--- src/rtl/uart_pkg.sv ---
// Shared types and helpers for the UART receive path.
// The PARITY state exists only when UART_RX_PARITY_EN is defined.
package uart_pkg;

    localparam int unsigned DefDataBits  = 8;
    localparam int unsigned DefSmpPerBit = 9;

    typedef enum logic [2:0] {
        StIdle   = 3'd0,
        StStart  = 3'd1,
        StData   = 3'd2,
        StStop   = 3'd3
`ifdef UART_RX_PARITY_EN
        ,
        StParity = 3'd4
`endif
    } rx_state_e;

    // Sample index of vote k (0..2): centred on the middle tick of the bit.
    function automatic int unsigned vote_idx(input int unsigned smp_per_bit,
                                             input int unsigned k);
        return smp_per_bit / 2 - 1 + k;
    endfunction

endpackage

--- src/rtl/uart_rx_ctrl_if.sv ---
// Received-word handshake and error pulses between the UART receiver and its consumer.
interface uart_rx_ctrl_if #(
    parameter int unsigned DATA_BITS = uart_pkg::DefDataBits
) ();

    logic [DATA_BITS-1:0] rx_data;
    logic                 rx_valid;
    logic                 rx_ready;
    logic                 frame_err;
    logic                 parity_err;
    logic                 overrun;

    modport master (
        output rx_data, rx_valid, frame_err, parity_err, overrun,
        input  rx_ready
    );

    modport slave (
        input  rx_data, rx_valid, frame_err, parity_err, overrun,
        output rx_ready
    );

endinterface

--- src/rtl/uart_rx_sync.sv ---
// Two-flop synchroniser for the serial line plus falling-edge detect on the synchronised value.
module uart_rx_sync (
    input  logic clk,
    input  logic rst_n,
    input  logic rxd,
    output logic rxd_s,
    output logic fall
);

    logic meta_q, sync_q, dly_q;

    // All flops reset to the idle line level so reset never looks like a start edge.
    always_ff @(posedge clk or negedge rst_n) begin
        if (!rst_n) begin
            meta_q <= 1'b1;
            sync_q <= 1'b1;
            dly_q  <= 1'b1;
        end else begin
            meta_q <= rxd;
            sync_q <= meta_q;
            dly_q  <= sync_q;
        end
    end

    assign rxd_s = sync_q;
    assign fall  = dly_q & ~sync_q;

endmodule

--- src/rtl/uart_rx_ctrl.sv ---
// Frame-level UART receive controller: start detect, 3-sample majority vote, word assembly
// and delivery. Define UART_RX_PARITY_EN to add a parity bit between data and stop.
module uart_rx_ctrl
    import uart_pkg::*;
#(
    parameter int unsigned DATA_BITS   = DefDataBits,
    parameter int unsigned SMP_PER_BIT = DefSmpPerBit,
    parameter int unsigned PARITY_ODD  = 0
) (
    input  logic           clk,
    input  logic           rst_n,
    input  logic           rxd,
    input  logic           sample_tick,
    output logic           rx_start,
    output logic           rx_done,
    output logic           busy,
    uart_rx_ctrl_if.master rx_if
);

    localparam int unsigned SW = $clog2(SMP_PER_BIT);
    localparam int unsigned BW = (DATA_BITS > 1) ? $clog2(DATA_BITS) : 1;

    localparam logic [SW-1:0] LastSmp = SW'(SMP_PER_BIT - 1);
    localparam logic [SW-1:0] Vote0   = SW'(vote_idx(SMP_PER_BIT, 0));
    localparam logic [SW-1:0] Vote1   = SW'(vote_idx(SMP_PER_BIT, 1));
    localparam logic [SW-1:0] Vote2   = SW'(vote_idx(SMP_PER_BIT, 2));
    localparam logic [BW-1:0] LastBit = BW'(DATA_BITS - 1);

    logic rxd_s, fall;

    uart_rx_sync u_sync (
        .clk   (clk),
        .rst_n (rst_n),
        .rxd   (rxd),
        .rxd_s (rxd_s),
        .fall  (fall)
    );

    rx_state_e            state_q, state_d;
    logic [SW-1:0]        smp_cnt_q, smp_cnt_d;
    logic [BW-1:0]        bit_cnt_q, bit_cnt_d;
    logic [2:0]           vote_q, vote_d;
    logic [DATA_BITS-1:0] data_q, data_d;
    logic [DATA_BITS-1:0] rx_data_q, rx_data_d;
    logic                 rx_valid_q, rx_valid_d;
    logic                 rx_start_q, rx_start_d;
    logic                 rx_done_q, rx_done_d;
    logic                 ferr_q, ferr_d;
    logic                 ovr_q, ovr_d;
    logic                 voted, bit_end, parity_bad, load;

`ifdef UART_RX_PARITY_EN
    logic par_q, par_d;
    logic perr_q, perr_d;
    assign parity_bad = par_q != (^data_q ^ (PARITY_ODD != 0));
`else
    logic unused_parity_odd;
    assign unused_parity_odd = PARITY_ODD != 0;
    assign parity_bad        = 1'b0;
`endif

    assign voted   = (vote_q[0] & vote_q[1]) | (vote_q[0] & vote_q[2]) | (vote_q[1] & vote_q[2]);
    assign bit_end = sample_tick && (smp_cnt_q == LastSmp);

    always_comb begin
        state_d    = state_q;
        smp_cnt_d  = smp_cnt_q;
        bit_cnt_d  = bit_cnt_q;
        vote_d     = vote_q;
        data_d     = data_q;
        rx_data_d  = rx_data_q;
        rx_valid_d = rx_valid_q;
        rx_start_d = 1'b0;
        rx_done_d  = 1'b0;
        ferr_d     = 1'b0;
        ovr_d      = 1'b0;
        load       = 1'b0;
`ifdef UART_RX_PARITY_EN
        par_d      = par_q;
        perr_d     = 1'b0;
`endif

        if (state_q != StIdle && sample_tick) begin
            smp_cnt_d = bit_end ? '0 : smp_cnt_q + 1'b1;
            if (smp_cnt_q == Vote0) vote_d[0] = rxd_s;
            if (smp_cnt_q == Vote1) vote_d[1] = rxd_s;
            if (smp_cnt_q == Vote2) vote_d[2] = rxd_s;
        end

        unique case (state_q)
            StIdle: begin
                smp_cnt_d = '0;
                bit_cnt_d = '0;
                if (fall) begin
                    rx_start_d = 1'b1;
                    state_d    = StStart;
                end
            end
            StStart: begin
                if (bit_end) begin
                    if (voted) begin
                        rx_done_d = 1'b1;
                        state_d   = StIdle;
                    end else begin
                        state_d = StData;
                    end
                end
            end
            StData: begin
                if (bit_end) begin
                    data_d[bit_cnt_q] = voted;
                    if (bit_cnt_q == LastBit) begin
`ifdef UART_RX_PARITY_EN
                        state_d = StParity;
`else
                        state_d = StStop;
`endif
                    end else begin
                        bit_cnt_d = bit_cnt_q + 1'b1;
                    end
                end
            end
`ifdef UART_RX_PARITY_EN
            StParity: begin
                if (bit_end) begin
                    par_d   = voted;
                    state_d = StStop;
                end
            end
`endif
            StStop: begin
                if (bit_end) begin
                    rx_done_d = 1'b1;
                    state_d   = StIdle;
                    if (!voted) begin
                        ferr_d = 1'b1;
                    end else if (parity_bad) begin
`ifdef UART_RX_PARITY_EN
                        perr_d = 1'b1;
`endif
                    end else if (!rx_valid_q || rx_if.rx_ready) begin
                        load = 1'b1;
                    end else begin
                        ovr_d = 1'b1;
                    end
                end
            end
            default: state_d = StIdle;
        endcase

        // A load in the same cycle as a consume keeps rx_valid high with the new word.
        if (load) begin
            rx_data_d  = data_q;
            rx_valid_d = 1'b1;
        end else if (rx_valid_q && rx_if.rx_ready) begin
            rx_valid_d = 1'b0;
        end
    end

    always_ff @(posedge clk or negedge rst_n) begin
        if (!rst_n) begin
            state_q    <= StIdle;
            smp_cnt_q  <= '0;
            bit_cnt_q  <= '0;
            vote_q     <= '0;
            data_q     <= '0;
            rx_data_q  <= '0;
            rx_valid_q <= 1'b0;
            rx_start_q <= 1'b0;
            rx_done_q  <= 1'b0;
            ferr_q     <= 1'b0;
            ovr_q      <= 1'b0;
`ifdef UART_RX_PARITY_EN
            par_q      <= 1'b0;
            perr_q     <= 1'b0;
`endif
        end else begin
            state_q    <= state_d;
            smp_cnt_q  <= smp_cnt_d;
            bit_cnt_q  <= bit_cnt_d;
            vote_q     <= vote_d;
            data_q     <= data_d;
            rx_data_q  <= rx_data_d;
            rx_valid_q <= rx_valid_d;
            rx_start_q <= rx_start_d;
            rx_done_q  <= rx_done_d;
            ferr_q     <= ferr_d;
            ovr_q      <= ovr_d;
`ifdef UART_RX_PARITY_EN
            par_q      <= par_d;
            perr_q     <= perr_d;
`endif
        end
    end

    assign rx_start        = rx_start_q;
    assign rx_done         = rx_done_q;
    assign busy            = state_q != StIdle;
    assign rx_if.rx_data   = rx_data_q;
    assign rx_if.rx_valid  = rx_valid_q;
    assign rx_if.frame_err = ferr_q;
    assign rx_if.overrun   = ovr_q;
`ifdef UART_RX_PARITY_EN
    assign rx_if.parity_err = perr_q;
`else
    assign rx_if.parity_err = 1'b0;
`endif

endmodule

--- src/flat_wrapper.sv ---
// flat-port wrapper written by rule: the top's interface ports become plain ports
module uart_rx_ctrl_flat import uart_pkg::*;
#(
    parameter int unsigned DATA_BITS   = DefDataBits,
    parameter int unsigned SMP_PER_BIT = DefSmpPerBit,
    parameter int unsigned PARITY_ODD  = 0
)
  (clk, rst_n, rxd, sample_tick, rx_start, rx_done, busy, rx_if_rx_data, rx_if_rx_valid, rx_if_frame_err, rx_if_parity_err, rx_if_overrun, rx_if_rx_ready);
  uart_rx_ctrl_if #(.DATA_BITS(DATA_BITS)) rx_if_i ();
  input  logic clk;
  input  logic rst_n;
  input  logic rxd;
  input  logic sample_tick;
  output logic rx_start;
  output logic rx_done;
  output logic busy;
  output wire logic [$bits(rx_if_i.rx_data)-1:0] rx_if_rx_data;
  output wire logic [$bits(rx_if_i.rx_valid)-1:0] rx_if_rx_valid;
  output wire logic [$bits(rx_if_i.frame_err)-1:0] rx_if_frame_err;
  output wire logic [$bits(rx_if_i.parity_err)-1:0] rx_if_parity_err;
  output wire logic [$bits(rx_if_i.overrun)-1:0] rx_if_overrun;
  input wire logic [$bits(rx_if_i.rx_ready)-1:0] rx_if_rx_ready;
  assign rx_if_rx_data = rx_if_i.rx_data;
  assign rx_if_rx_valid = rx_if_i.rx_valid;
  assign rx_if_frame_err = rx_if_i.frame_err;
  assign rx_if_parity_err = rx_if_i.parity_err;
  assign rx_if_overrun = rx_if_i.overrun;
  assign rx_if_i.rx_ready = rx_if_rx_ready;
  uart_rx_ctrl #(.DATA_BITS(DATA_BITS), .SMP_PER_BIT(SMP_PER_BIT), .PARITY_ODD(PARITY_ODD)) u_core (.clk(clk), .rst_n(rst_n), .rxd(rxd), .sample_tick(sample_tick), .rx_start(rx_start), .rx_done(rx_done), .busy(busy), .rx_if(rx_if_i));
endmodule
--- config.mk ---
export PLATFORM = ihp-sg13g2
export DESIGN_NAME = uart_rx_ctrl_flat
export DESIGN_NICKNAME = d
export VERILOG_FILES = /design/src/rtl/uart_pkg.sv /design/src/rtl/uart_rx_ctrl_if.sv /design/src/rtl/uart_rx_sync.sv /design/src/rtl/uart_rx_ctrl.sv /design/src/flat_wrapper.sv
export SDC_FILE = /design/constraint.sdc
export NUM_CORES = 1
export LEC_CHECK = 0
export ABC_AREA = 1
export BUFFER_PORTS_ARGS = -buffer_cell sg13g2_buf_2
export CAP_MARGIN = 15
export CORE_ASPECT_RATIO = 0.7
export CORE_MARGIN = 18
export CORE_UTILIZATION = 31
export DETAILED_ROUTE_END_ITERATION = 7
export GPL_TIMING_DRIVEN = 0
export PLACE_DENSITY = 0.55
export SYNTH_ARGS = -nofsm -noshare
export SYNTH_HDL_FRONTEND = slang
export SYNTH_SLANG_ARGS = --single-unit
--- constraint.sdc ---
create_clock -name clk -period 1 [get_ports clk]
set_input_delay 0.3 -clock clk [delete_from_list [all_inputs] [get_ports clk]]
set_output_delay 0.3 -clock clk [all_outputs]
set_load 0.02 [all_outputs]
==> metrics.json, run 1 <==
{
  "inst_count_dp": {"value": 216},
  "synth-seq-cells": {"value": 36},
  "worstHoldEndpoint": {"value": "u_core.u_sync.meta_q$_DFF_PN1_"},
  "startpoint_type": {"value": "flop"},
  "final_net_count": {"value": 261},
  "clock-skew-final": {"value": 0.00531, "unit": "ns"},
  "final_antenna_net_count": {"value": 0},
  "clk_path_buf_depth": {"value": 2},
  "synth.area.mux_share": {"value": 0, "unit": "%"},
  "synth_seq_area_share": {"value": 59.1, "unit": "%"},
  "fin_crit": {"value": 0.989, "unit": "ns"},
  "synthesis.nets": {"value": 192},
  "worst_path_dominant_cell_family": {"value": "flip-flops"},
  "worstHoldStart": {"value": "rxd"},
  "drt_wl_total": {"value": 5330, "unit": "um"},
  "setup_slack": {"value": 0.0113, "unit": "ns"},
  "finalCritPeriodShare": {"value": 98.9, "unit": "%"},
  "worst_slew_pin_tran": {"value": 0.230, "unit": "ns"},
  "critical_path.cell_chain": {"value": "nor2_2, inv_2, buf_8"},
  "io_buffer_count": {"value": 18},
  "status": {"value": "completed"},
  "place_congestion": {"value": 0.459},
  "power.internal": {"value": 2.93, "unit": "mW"},
  "power.net_switching": {"value": 0.891, "unit": "mW"},
  "area_of_placed_instances": {"value": 0.00323, "unit": "sq mm"},
  "synth.lib_cells_used.distinct": {"value": 21},
  "ys_warn_count": {"value": 1},
  "die_x": {"value": 153, "unit": "um"},
  "power_leakage": {"value": 356, "unit": "nW"},
  "reg2reg_slack": {"value": 0.04, "unit": "ns"},
  "final_cells": {"value": 258},
  "post-route-cell-area": {"value": 0.00381, "unit": "sq mm"},
  "power_density": {"value": 1000, "unit": "mW/mm^2"},
  "ir_drop": {"value": 0.00865, "unit": "V"},
  "critical_path_class": {"value": "reg2out"},
  "worst_r2r_path_depth": {"value": 8},
  "synth_cells": {"value": 187},
  "row_count": {"value": 21},
  "syn-cell-area": {"value": 0.00298, "unit": "sq mm"},
  "pwr-share-clk": {"value": 17.6, "unit": "%"},
  "comb_power_share": {"value": 22.4, "unit": "%"},
  "final_layout_size_suffix_gt1_share": {"value": 29.1, "unit": "%"},
  "viasPerCell": {"value": 5.56},
  "crit-reg2reg-capture": {"value": "u_core.data_q[6]$_DFFE_PN0P_"},
  "synthesized_area_fraction_occupied_by_xor_and_xnor_cells": {"value": 0, "unit": "%"},
  "critPathMaxFanout": {"value": 4},
  "detailroute.via_count": {"value": 1434},
  "deepest_level_of_the_cts_h_tree": {"value": 3},
  "placement.setup.worst_slack": {"value": -0.390, "unit": "ns"},
  "global_route_wire_length_before_repair": {"value": 8520, "unit": "um"},
  "cts.clk_slew.worst_paths": {"value": 0.04, "unit": "ns"},
  "cts_hold_repair.buffers": {"value": 0},
  "hold_violations": {"value": 0},
  "seqPwrFrac": {"value": 60.0, "unit": "%"},
  "clock_latency": {"value": 0.22, "unit": "ns"},
  "achievable-frequency": {"value": 1010, "unit": "MHz"},
  "fillers": {"value": 597},
  "synth-simple-area-share": {"value": 30.2, "unit": "%"},
  "critical_path.reg2reg.startpoint": {"value": "u_core.smp_cnt_q[2]$_DFFE_PN0P_"},
  "remaining_drc_errors": {"value": 0},
  "grt_start_max_net_pins": {"value": 9},
  "worst_hold_path.num_cells": {"value": 2},
  "final.setup.tns": {"value": 0, "unit": "ns"},
  "cts_buffers": {"value": 9},
  "initial_core_util": {"value": 32.2, "unit": "%"},
  "hold_path.class": {"value": "in2reg"},
  "dr.first_iter.drc_count": {"value": 58},
  "die_y": {"value": 118, "unit": "um"},
  "floorplan.tapcells": {"value": 0},
  "rsz_0062_raised_after_global_routing": {"value": "yes"},
  "synth_comb_area_leader": {"value": "simple AND/OR/NAND/NOR gates"},
  "maxCapViolCount": {"value": 0},
  "power_switching_share": {"value": 23.3, "unit": "%"},
  "globalRouteTotalUtil": {"value": 4.28, "unit": "%"},
  "grt_pass1_vias": {"value": 1522},
  "area_growth_syn_to_layout": {"value": 27.8, "unit": "%"},
  "floorplan_die_area": {"value": 0.0181, "unit": "sq mm"},
  "average_wire_length_per_cell_after_detail_routing": {"value": 20.6, "unit": "um"},
  "postSynthAreaPerCell": {"value": 16.0, "unit": "sq um"},
  "grt_overflow": {"value": 0},
  "critical_path_required": {"value": 0.70, "unit": "ns"},
  "setup_viol": {"value": 0},
  "clock_tree_from_tritoncts": {"value": "done"},
  "max_slew_margin": {"value": 90.8, "unit": "%"},
  "ioPinCount": {"value": 20},
  "worstPathBufferInverterCount": {"value": 2},
  "crit_slowest_cell": {"value": "sg13g2_dfrbpq_2"},
  "clock-sinks": {"value": 36},
  "worst_path_largest_cell_delay": {"value": 0.21, "unit": "ns"},
  "place_hpwl": {"value": 3600, "unit": "um"},
  "firstDrtPassIters": {"value": 4},
  "pins_over_their_fanout_limit": {"value": 0},
  "grt_antenna_before_repair": {"value": 0},
  "floorplan.core_area": {"value": 0.00926, "unit": "sq mm"},
  "synth_compound_gate_area_share": {"value": 6.08, "unit": "%"},
  "cp_data_arrival_time": {"value": 0.69, "unit": "ns"},
  "worstSetupEndpointType": {"value": "output pin"},
  "drv_slew": {"value": 0},
  "root_cell_of_the_clock_tree": {"value": "sg13g2_buf_4"},
  "n_antenna_cell": {"value": 0}
}
==> cell type report <==
cell class	instances	area, sq um	share of cell area [%]
plain buffers	3	29.0	0.762
clock buffers	9	131	3.43
clock inverters	4	21.8	0.571
inverters	18	116	3.05
multi-input cells	129	1170	30.8
flip-flops and latches	36	1770	46.5
tie cells	1	7.26	0.190
repair buffers	58	561	14.7
==> worst reg2reg max path: cells and delay by family (launching register included) <==
kind | cells | stage delay [ns]
simple gates | 5 | 0.40
flops | 1 | 0.21
buf+inv | 2 | 0.15
compound gates | 1 | 0.06
==> through the flow <==
| step | total power, mW | util [%] | hold slack [ns] |
|---|---|---|---|
| 6_report | 3.82 | 41.2 | 0.182 |
| 5_1_grt | 4.02 | 41.2 | 0.158 |
| 4_1_cts | 3.68 | 39.0 | 0.165 |
| 3_5_place_dp | 2.82 | 34.9 | 0.184 |
| 3_3_place_gp | 2.81 | 34.0 | 0.184 |
| 2_1_floorplan | 2.66 | - | 0.184 |
==> how the worst max path moves through the flow <==
stage / startpoint / endpoint / slack, ns / depth (start not counted)
after floorplan: sample_tick / u_core.rx_if.rx_data[0]$_DFFE_PN0P_ / -0.0006 / 8
after global placement: sample_tick / u_core.rx_if.rx_data[2]$_DFFE_PN0P_ / -0.24 / 9
after detailed placement: u_core.vote_q[2]$_DFFE_PN0P_ / u_core.rx_if.rx_data[0]$_DFFE_PN0P_ / -0.39 / 11
after CTS: u_core.vote_q[2]$_DFFE_PN0P_ / u_core.data_q[1]$_DFFE_PN0P_ / -0.001 / 11
after global routing: u_core.smp_cnt_q[1]$_DFFE_PN0P_ / u_core.data_q[6]$_DFFE_PN0P_ / -0.06 / 8
final: u_core.state_q[1]$_DFFE_PN0P_ / busy / 0.01 / 3
==> per-layer routing <==
layer   up-vias  wire (um)  GRT usage, %  share of wire, %
Metal5        -          0             0                 0
Metal4        0        120         0.129               2.3
Metal3       25       2530          7.57                48
Metal2      630       2670          9.70                50
Metal1      779          -             -                 -
==> cell usage in the layout, fill, tap and decap left out <==
cell type / n
sg13g2_a21oi_1: 8
sg13g2_a21oi_2: 1
sg13g2_buf_1: 33
sg13g2_buf_16: 1
sg13g2_buf_2: 21
sg13g2_buf_4: 12
sg13g2_buf_8: 3
sg13g2_dfrbpq_1: 31
sg13g2_dfrbpq_2: 5
sg13g2_inv_1: 18
sg13g2_inv_2: 3
sg13g2_inv_8: 1
sg13g2_nand2_1: 36
sg13g2_nand2_2: 16
sg13g2_nand2b_1: 2
sg13g2_nand2b_2: 1
sg13g2_nand3_1: 8
sg13g2_nand3b_1: 2
sg13g2_nand4_1: 10
sg13g2_nor2_1: 15
sg13g2_nor2_2: 9
sg13g2_nor2b_1: 1
sg13g2_nor2b_2: 1
sg13g2_nor3_1: 4
sg13g2_nor3_2: 1
sg13g2_nor4_1: 2
sg13g2_o21ai_1: 11
sg13g2_or2_1: 1
sg13g2_tielo: 1
==> power by group through the flow <==
stage	combinational [mW]	sequential, mW	clock, mW
6_report	0.855	2.29	0.672
3_5_place_dp	0.524	2.30	0
4_1_cts	0.692	2.29	0.704
2_1_floorplan	0.380	2.28	0
3_3_place_gp	0.511	2.30	0
5_1_grt	0.958	2.31	0.755
==> cell families (layout without fill, tap and decap cells) <==
| group | Yosys count | after routing |
|---|---|---|
| compound gates | 20 | 20 |
| buf+inv | 21 | 92 |
| flops | 36 | 36 |
| other cells | 1 | 1 |
| simple gates | 109 | 109 |
==> Yosys cell counts (all sizes together) <==
cell,count,area share [%]
nand3,8,2.4
nor3,5,1.8
or2,1,0.30
nand2,52,13
nand3b,2,0.85
nor2b,2,0.61
a21oi,9,2.7
nand2b,3,0.91
tielo,1,0.24
nor4,2,0.73
nand4,10,3.6
inv,18,3.3
o21ai,11,3.3
dfrbpq,36,59
buf,3,0.97
nor2,24,6.1
==> flip-flops by register name, indices dropped and copies added, names as in the netlist <==
register / cells
u_core.data_q: 8
u_core.rx_if.rx_data: 8
u_core.smp_cnt_q: 4
u_core.bit_cnt_q: 3
u_core.vote_q: 3
u_core.state_q: 2
u_core.rx_done: 1
u_core.rx_if.frame_err: 1
u_core.rx_if.overrun: 1
u_core.rx_if.rx_valid: 1
u_core.rx_start: 1
u_core.u_sync.dly_q: 1
u_core.u_sync.meta_q: 1
u_core.u_sync.rxd_s: 1
==> timing repair <==
action | 4_1_cts | 5_1_grt
pin swaps | 4 | 9
endpoints found under the setup margin | 15 | 27
gates resized for setup | 19 | 33
setup buffers | 19 | 16
endpoints found under the hold margin | 0 | 0
No activity file was read; power rests on OpenSTA's default activity.
==> run 2: changes to the inputs <==
--- a/config.mk
+++ b/config.mk
@@ -7,9 +7,8 @@
 export LEC_CHECK = 0
 export ABC_AREA = 1
 export BUFFER_PORTS_ARGS = -buffer_cell sg13g2_buf_2
-export CAP_MARGIN = 15
 export CORE_ASPECT_RATIO = 0.7
-export CORE_MARGIN = 18
+export CORE_MARGIN = 20
 export CORE_UTILIZATION = 31
 export DETAILED_ROUTE_END_ITERATION = 7
 export GPL_TIMING_DRIVEN = 0
==> metrics.json, run 2 (synthesis gave the netlist of run 1 again) <==
{
  "failing_checks": {"value": "setup timing"},
  "row_count": {"value": 21},
  "power.internal": {"value": 2.91, "unit": "mW"},
  "reg2reg_slack": {"value": -0.002, "unit": "ns"},
  "final_cells": {"value": 255},
  "ir_drop": {"value": 0.00816, "unit": "V"},
  "critical_path.cell_chain": {"value": "nand2_2, nand2b_1, buf_1, nand2_2, buf_8, inv_8, nand3_1, buf_4, buf_16, nand2_2, nand2_2"},
  "worst_path_dominant_cell_family": {"value": "buffers and inverters"},
  "die_x": {"value": 157, "unit": "um"},
  "worst_path_most_repeated_cell": {"value": "sg13g2_nand2_2"},
  "cts.clk_slew.worst_paths": {"value": 0.04, "unit": "ns"},
  "setup_slack": {"value": -0.00151, "unit": "ns"},
  "clock_tree_from_tritoncts": {"value": "done"},
  "setup_viol": {"value": 2},
  "max_slew_margin": {"value": 90.8, "unit": "%"},
  "worst_path_largest_cell_delay": {"value": 0.20, "unit": "ns"},
  "cp_data_arrival_time": {"value": 1.11, "unit": "ns"},
  "clock-skew-final": {"value": 0.00494, "unit": "ns"},
  "power_switching_share": {"value": 23.2, "unit": "%"},
  "average_wire_length_per_cell_after_detail_routing": {"value": 21.2, "unit": "um"},
  "hold_violations": {"value": 0},
  "grt_antenna_before_repair": {"value": 0},
  "status": {"value": "finished, violations left"},
  "rsz_0062_raised_after_global_routing": {"value": "yes"},
  "startpoint_type": {"value": "flop"},
  "drv_slew": {"value": 0},
  "detailroute.via_count": {"value": 1398},
  "metal2_length": {"value": 2750, "unit": "um"},
  "pins_over_their_fanout_limit": {"value": 0},
  "firstDrtPassIters": {"value": 4},
  "cts_buffers": {"value": 9},
  "io_buffer_count": {"value": 18},
  "viasPerCell": {"value": 5.48},
  "floorplan.tapcells": {"value": 0},
  "metal4WireLength": {"value": 41, "unit": "um"},
  "final_layout_size_suffix_gt1_share": {"value": 31.4, "unit": "%"},
  "critPathMaxFanout": {"value": 8},
  "seqPwrFrac": {"value": 60.7, "unit": "%"},
  "report.power.total": {"value": 3.79, "unit": "mW"},
  "initial_core_util": {"value": 32.2, "unit": "%"},
  "cts_hold_repair.buffers": {"value": 0},
  "comb_power_share": {"value": 21.4, "unit": "%"},
  "final_cell_mix": {"value": "sg13g2_nand2_1, sg13g2_buf_1, sg13g2_dfrbpq_1"},
  "fillers": {"value": 583},
  "grt_overflow": {"value": 0},
  "global_route_wire_length_before_repair": {"value": 8470, "unit": "um"},
  "worstPathBufferInverterCount": {"value": 5},
  "globalRouteTotalUtil": {"value": 4.10, "unit": "%"},
  "clock-sinks": {"value": 36},
  "clock_latency": {"value": 0.22, "unit": "ns"},
  "crit_slowest_cell": {"value": "sg13g2_dfrbpq_2"},
  "area_growth_syn_to_layout": {"value": 27.4, "unit": "%"},
  "power.net_switching": {"value": 0.879, "unit": "mW"},
  "achievable-frequency": {"value": 998, "unit": "MHz"},
  "final_net_count": {"value": 258},
  "floorplan_die_area": {"value": 0.0192, "unit": "sq mm"},
  "worst_slew_pin_tran": {"value": 0.232, "unit": "ns"},
  "root_cell_of_the_clock_tree": {"value": "sg13g2_buf_4"},
  "fin_crit": {"value": 1.00, "unit": "ns"},
  "ioPinCount": {"value": 20},
  "final.setup.tns": {"value": -0.00172, "unit": "ns"},
  "grt_pass1_vias": {"value": 1465},
  "place_hpwl": {"value": 3690, "unit": "um"},
  "hold_path.class": {"value": "in2reg"},
  "power_leakage": {"value": 359, "unit": "nW"},
  "final_antenna_net_count": {"value": 0},
  "critical_path_class": {"value": "reg2reg"},
  "maxCapViolCount": {"value": 0},
  "floorplan.core_area": {"value": 0.00926, "unit": "sq mm"},
  "n_antenna_cell": {"value": 0},
  "die_y": {"value": 122, "unit": "um"},
  "deepest_level_of_the_cts_h_tree": {"value": 3},
  "finalCritPeriodShare": {"value": 100, "unit": "%"},
  "place_congestion": {"value": 0.472},
  "drt_wl_total": {"value": 5400, "unit": "um"},
  "grt_start_max_net_pins": {"value": 9},
  "dr.first_iter.drc_count": {"value": 34},
  "remaining_drc_errors": {"value": 0},
  "clk_path_buf_depth": {"value": 2},
  "critical_path_required": {"value": 1.11, "unit": "ns"},
  "power_density": {"value": 996, "unit": "mW/mm^2"},
  "inst_count_dp": {"value": 216},
  "worstSetupEndpointType": {"value": "flop"},
  "pwr-share-clk": {"value": 18.0, "unit": "%"},
  "dr_wl_metal3": {"value": 2620, "unit": "um"}
}
run 2: cell count changes in the layout (fill, tap and decap cells not counted):
cell / delta
sg13g2_inv_1: -1
sg13g2_nor2b_1: -1
sg13g2_nor2_2: -2
sg13g2_buf_1: -2
sg13g2_buf_4: -1
sg13g2_nand2_2: +5
sg13g2_dfrbpq_2: +1
sg13g2_inv_2: +1
sg13g2_dfrbpq_1: -1
sg13g2_nor2b_2: +1
sg13g2_nand2_1: -5
sg13g2_nor2_1: +2
run 2: repair_timing:
| item | CTS | global route |
|---|---|---|
| pin swaps | 6 | 10 |
| setup buffers | 21 | 11 |
| gates resized for setup | 25 | 31 |
| setup endpoints to repair | 15 | 22 |
run 2: cell type report:
cell class,count,area [sq um],area share [%]
flip-flops and latches,36,1770,46.7
multi-input cells,129,1190,31.3
repair buffers,55,532,14.0
clock buffers,9,131,3.44
inverters,18,118,3.10
plain buffers,3,29.0,0.764
clock inverters,4,21.8,0.573
tie cells,1,7.26,0.191
run 2: power by group through the flow:
stage	registers, mW	clock network, mW	logic, mW
floorplan	2.28	0	0.380
global placement	2.30	0	0.513
detailed placement	2.30	0	0.529
CTS	2.29	0.705	0.724
global route	2.32	0.750	0.917
finish	2.30	0.680	0.810
run 2: metal layers:
layer / part of all wire (%) / vias to the layer above / GRT usage (%)
Metal5: 0 / - / 0
Metal4: 0.76 / 0 / 0.0994
Metal3: 48 / 14 / 7.04
Metal2: 51 / 613 / 9.57
Metal1: - / 771 / -
run 2: worst paths after layout:
| path | from | to | cells after the start |
|---|---|---|---|
| max | u_core.vote_q[1]$_DFFE_PN0P_ | u_core.rx_if.rx_data[2]$_DFFE_PN0P_ | 11 |
| min | rxd | u_core.u_sync.meta_q$_DFF_PN1_ | 2 |
| max reg2reg | u_core.vote_q[1]$_DFFE_PN0P_ | u_core.rx_if.rx_data[2]$_DFFE_PN0P_ | 11 |
| min reg2reg | u_core.u_sync.meta_q$_DFF_PN1_ | u_core.u_sync.rxd_s$_DFF_PN1_ | 0 |
| max in group asynchronous | rst_n | u_core.data_q[6]$_DFFE_PN0P_ | 3 |
| min in group asynchronous | rst_n | u_core.vote_q[2]$_DFFE_PN0P_ | 2 |
run 2: stage by stage:
stage / setup WS (ns) / cell area (sq um) / utilization (%) / hold WS (ns)
after floorplan: -0.000605 / 2990 / - / 0.184
after global placement: -0.249 / 3150 / 34.0 / 0.185
after detailed placement: -0.430 / 3230 / 34.9 / 0.185
after CTS: -0.0312 / 3640 / 39.3 / 0.167
after global routing: -0.0651 / 3800 / 41.1 / 0.150
final: -0.00151 / 3800 / 41.1 / 0.179
run 2: worst register-to-register path, stage delays in order (launching register included):
cell             delay, ns
sg13g2_dfrbpq_2       0.20
sg13g2_nand2_2        0.05
sg13g2_nand2b_1       0.05
sg13g2_buf_1          0.08
sg13g2_nand2_2        0.06
sg13g2_buf_8          0.09
sg13g2_inv_8          0.03
sg13g2_nand3_1        0.07
sg13g2_buf_4          0.11
sg13g2_buf_16         0.08
sg13g2_nand2_2        0.03
sg13g2_nand2_2        0.04
==> run 3: changes to the inputs <==
--- a/config.mk
+++ b/config.mk
@@ -5,14 +5,14 @@
 export SDC_FILE = /design/constraint.sdc
 export NUM_CORES = 1
 export LEC_CHECK = 0
-export ABC_AREA = 1
 export BUFFER_PORTS_ARGS = -buffer_cell sg13g2_buf_2
 export CORE_ASPECT_RATIO = 0.7
 export CORE_MARGIN = 20
 export CORE_UTILIZATION = 31
 export DETAILED_ROUTE_END_ITERATION = 7
 export GPL_TIMING_DRIVEN = 0
-export PLACE_DENSITY = 0.55
+export PLACE_DENSITY = 0.56
+export SETUP_SLACK_MARGIN = 0.02
 export SYNTH_ARGS = -nofsm -noshare
 export SYNTH_HDL_FRONTEND = slang
 export SYNTH_SLANG_ARGS = --single-unit
==> metrics.json, run 3 <==
{
  "status": {"value": "finished, violations left"},
  "failing_checks": {"value": "setup timing"},
  "grt_start_max_net_pins": {"value": 9},
  "area_growth_syn_to_layout": {"value": 30.9, "unit": "%"},
  "setup_slack": {"value": -0.123, "unit": "ns"},
  "fillers": {"value": 490},
  "grt_overflow": {"value": 0},
  "final_cell_mix": {"value": "sg13g2_dfrbpq_1, sg13g2_buf_2, sg13g2_buf_1"},
  "n_antenna_cell": {"value": 0},
  "crit-reg2reg-capture": {"value": "u_core.vote_q[1]$_DFFE_PN0P_"},
  "final_cells": {"value": 207},
  "worst_r2r_path_depth": {"value": 8},
  "ys_dominant_reg_cell": {"value": "sg13g2_dfrbpq_1"},
  "die_y": {"value": 121, "unit": "um"},
  "pwr-share-clk": {"value": 17.2, "unit": "%"},
  "ioPinCount": {"value": 20},
  "synth.top_cells.by_count": {"value": "sg13g2_dfrbpq_1, sg13g2_mux2_1, sg13g2_nor2_1, sg13g2_nand2_1"},
  "crit_slowest_cell": {"value": "sg13g2_dfrbpq_2"},
  "rsz_0062_raised_after_global_routing": {"value": "yes"},
  "report.power.total": {"value": 3.95, "unit": "mW"},
  "multi_input_area": {"value": 0.00111, "unit": "sq mm"},
  "synth.most_common_cell": {"value": "sg13g2_dfrbpq_1"},
  "hold_path.class": {"value": "in2reg"},
  "fin_util": {"value": 43.3, "unit": "%"},
  "synthesis.nets": {"value": 143},
  "synth_seq_area_share": {"value": 61.4, "unit": "%"},
  "worstHoldStart": {"value": "rxd"},
  "final.setup.tns": {"value": -0.705, "unit": "ns"},
  "finalCritPeriodShare": {"value": 112, "unit": "%"},
  "comb_power_share": {"value": 24.1, "unit": "%"},
  "syn-cell-area": {"value": 0.00287, "unit": "sq mm"},
  "startpoint_type": {"value": "flop"},
  "worst_path_largest_cell_delay": {"value": 0.20, "unit": "ns"},
  "metal4WireLength": {"value": 205, "unit": "um"},
  "worstHoldEndpoint": {"value": "u_core.u_sync.meta_q$_DFF_PN1_"},
  "global_route_wire_length_before_repair": {"value": 8400, "unit": "um"},
  "maxCapViolCount": {"value": 0},
  "power_switching_share": {"value": 22.9, "unit": "%"},
  "layout_commonest_cell": {"value": "sg13g2_dfrbpq_1"},
  "viasPerCell": {"value": 5.89},
  "clock_tree_from_tritoncts": {"value": "done"},
  "ys_warn_count": {"value": 1},
  "reg2reg_slack": {"value": -0.09, "unit": "ns"},
  "achievable-frequency": {"value": 890, "unit": "MHz"},
  "cts_buffers": {"value": 9},
  "firstDrtPassIters": {"value": 4},
  "floorplan.tapcells": {"value": 0},
  "remaining_drc_errors": {"value": 0},
  "grt_antenna_before_repair": {"value": 0},
  "grt_pass1_vias": {"value": 1273},
  "root_cell_of_the_clock_tree": {"value": "sg13g2_buf_4"},
  "fin_crit": {"value": 1.12, "unit": "ns"},
  "max_slew_margin": {"value": 90.1, "unit": "%"},
  "netlist.area_leader.share": {"value": 61.4, "unit": "%"},
  "cts.clk_slew.worst_paths": {"value": 0.04, "unit": "ns"},
  "place_hpwl": {"value": 3460, "unit": "um"},
  "detailroute.via_count": {"value": 1220},
  "clk_path_buf_depth": {"value": 2},
  "critical_path.cell_chain": {"value": "buf_8, nor2_2, buf_2, buf_8, inv_8, buf_16"},
  "hold_violations": {"value": 0},
  "metal2_length": {"value": 2880, "unit": "um"},
  "worst_slew_pin_tran": {"value": 0.247, "unit": "ns"},
  "critPathMaxFanout": {"value": 3},
  "drv_slew": {"value": 0},
  "deepest_level_of_the_cts_h_tree": {"value": 3},
  "clock_latency": {"value": 0.23, "unit": "ns"},
  "place_congestion": {"value": 0.473},
  "synth.lib_cells_used.distinct": {"value": 27},
  "setup_viol": {"value": 20},
  "post-route-cell-area": {"value": 0.00376, "unit": "sq mm"},
  "final_layout_size_suffix_gt1_share": {"value": 36.2, "unit": "%"},
  "worst_hold_path.num_cells": {"value": 2},
  "synth-seq-cells": {"value": 36},
  "critical_path.reg2reg.startpoint": {"value": "u_core.state_q[1]$_DFFE_PN0P_"},
  "pins_over_their_fanout_limit": {"value": 0},
  "average_wire_length_per_cell_after_detail_routing": {"value": 26.2, "unit": "um"},
  "power.net_switching": {"value": 0.904, "unit": "mW"},
  "worst_path_most_repeated_cell": {"value": "sg13g2_buf_8"},
  "seq_area": {"value": 0.00177, "unit": "sq mm"},
  "initial_core_util": {"value": 33.1, "unit": "%"},
  "area_of_placed_instances": {"value": 0.00312, "unit": "sq mm"},
  "seqPwrFrac": {"value": 58.7, "unit": "%"},
  "drt_wl_total": {"value": 5430, "unit": "um"},
  "post-synth-top-area-cell": {"value": "sg13g2_dfrbpq_1"},
  "floorplan.core_area": {"value": 0.00867, "unit": "sq mm"},
  "placement.setup.worst_slack": {"value": -0.317, "unit": "ns"},
  "row_count": {"value": 20},
  "cts_hold_repair.buffers": {"value": 0},
  "minimum_hold_slack": {"value": 0.182, "unit": "ns"},
  "dr_wl_metal3": {"value": 2340, "unit": "um"},
  "postSynthAreaPerCell": {"value": 20.8, "unit": "sq um"},
  "clock-skew-final": {"value": 0.00646, "unit": "ns"},
  "dr.first_iter.drc_count": {"value": 85},
  "final_antenna_net_count": {"value": 0},
  "power.internal": {"value": 3.05, "unit": "mW"},
  "inst_count_dp": {"value": 168},
  "ir_drop": {"value": 0.0116, "unit": "V"},
  "critical_path_class": {"value": "reg2out"},
  "power_density": {"value": 1050, "unit": "mW/mm^2"},
  "worstSetupEndpointType": {"value": "output pin"},
  "power_leakage": {"value": 337, "unit": "nW"},
  "floorplan_die_area": {"value": 0.0187, "unit": "sq mm"},
  "io_buffer_count": {"value": 18},
  "clock-sinks": {"value": 36},
  "ys_top_cells_by_area": {"value": "sg13g2_dfrbpq_1, sg13g2_mux2_1, sg13g2_nor2_1"},
  "cp_data_arrival_time": {"value": 0.82, "unit": "ns"},
  "die_x": {"value": 155, "unit": "um"},
  "globalRouteTotalUtil": {"value": 4.23, "unit": "%"},
  "synth_cells": {"value": 138},
  "final_net_count": {"value": 210},
  "critical_path_required": {"value": 0.70, "unit": "ns"}
}
[run 3: changes by cell type after synthesis, sizes merged, moves of 4 or more]
cell,change
a21oi,-6
and2,+4
buf,+4
inv,-13
mux2,+19
nand2,-41
nand4,-7
nor2,-10
o21ai,-8
[run 3: cell families after synthesis]
family	count (synthesis)	synth area share [%]
buffers and inverters	12	3.22
other	1	0.253
multiplexers	19	12.0
AO/OA/AOI/OAI	7	2.27
XOR/XNOR	3	1.52
AND/OR/NAND/NOR	60	19.3
flip-flops	36	61.4
[run 3: timing repair]
item,in CTS,in global routing
resized for setup,42,13
pin swaps,12,11
setup buffers,30,5
setup endpoints to repair,30,36
[run 3: power groups by stage]
stage,Clock (mW),Combinational (mW),Sequential [mW]
finish,0.681,0.951,2.32
detailed placement,0,0.603,2.30
global route,0.746,1.04,2.34
CTS,0.694,0.868,2.32
floorplan,0,0.423,2.28
global placement,0,0.535,2.29
[run 3: worst max-delay path: cells and delay by family, from the launching register on]
family / cells / cell delay (ns)
AND/OR/NAND/NOR: 1 / 0.06
buffers and inverters: 5 / 0.35
flip-flops: 1 / 0.20
[run 3: area by class of cell]
cell class	instances	area share [%]
clock inverter	4	0.579
tie	1	0.193
multi-input combinational	89	29.5
timing repair buffer	59	17.0
sequential	36	47.2
inverter	5	1.06
clock buffer	9	3.47
buffer	4	1.01
[run 3: how the worst max path moves through the flow]
stage,startpoint,end,cells after the start
after floorplan,sample_tick,u_core.data_q[3]$_DFFE_PN0P_,4
after global placement,sample_tick,u_core.data_q[3]$_DFFE_PN0P_,5
after detailed placement,sample_tick,u_core.data_q[4]$_DFFE_PN0P_,7
after CTS,u_core.state_q[0]$_DFFE_PN0P_,busy,5
after global routing,u_core.state_q[1]$_DFFE_PN0P_,busy,6
final,u_core.state_q[1]$_DFFE_PN0P_,busy,6
[run 3: routing by layer]
metal	GRT usage, %	share of wire (%)	vias to the layer above
Metal1	-	-	634
Metal2	11.0	53	556
Metal3	6.34	43	30
Metal4	0.229	3.8	0
Metal5	0	0	-
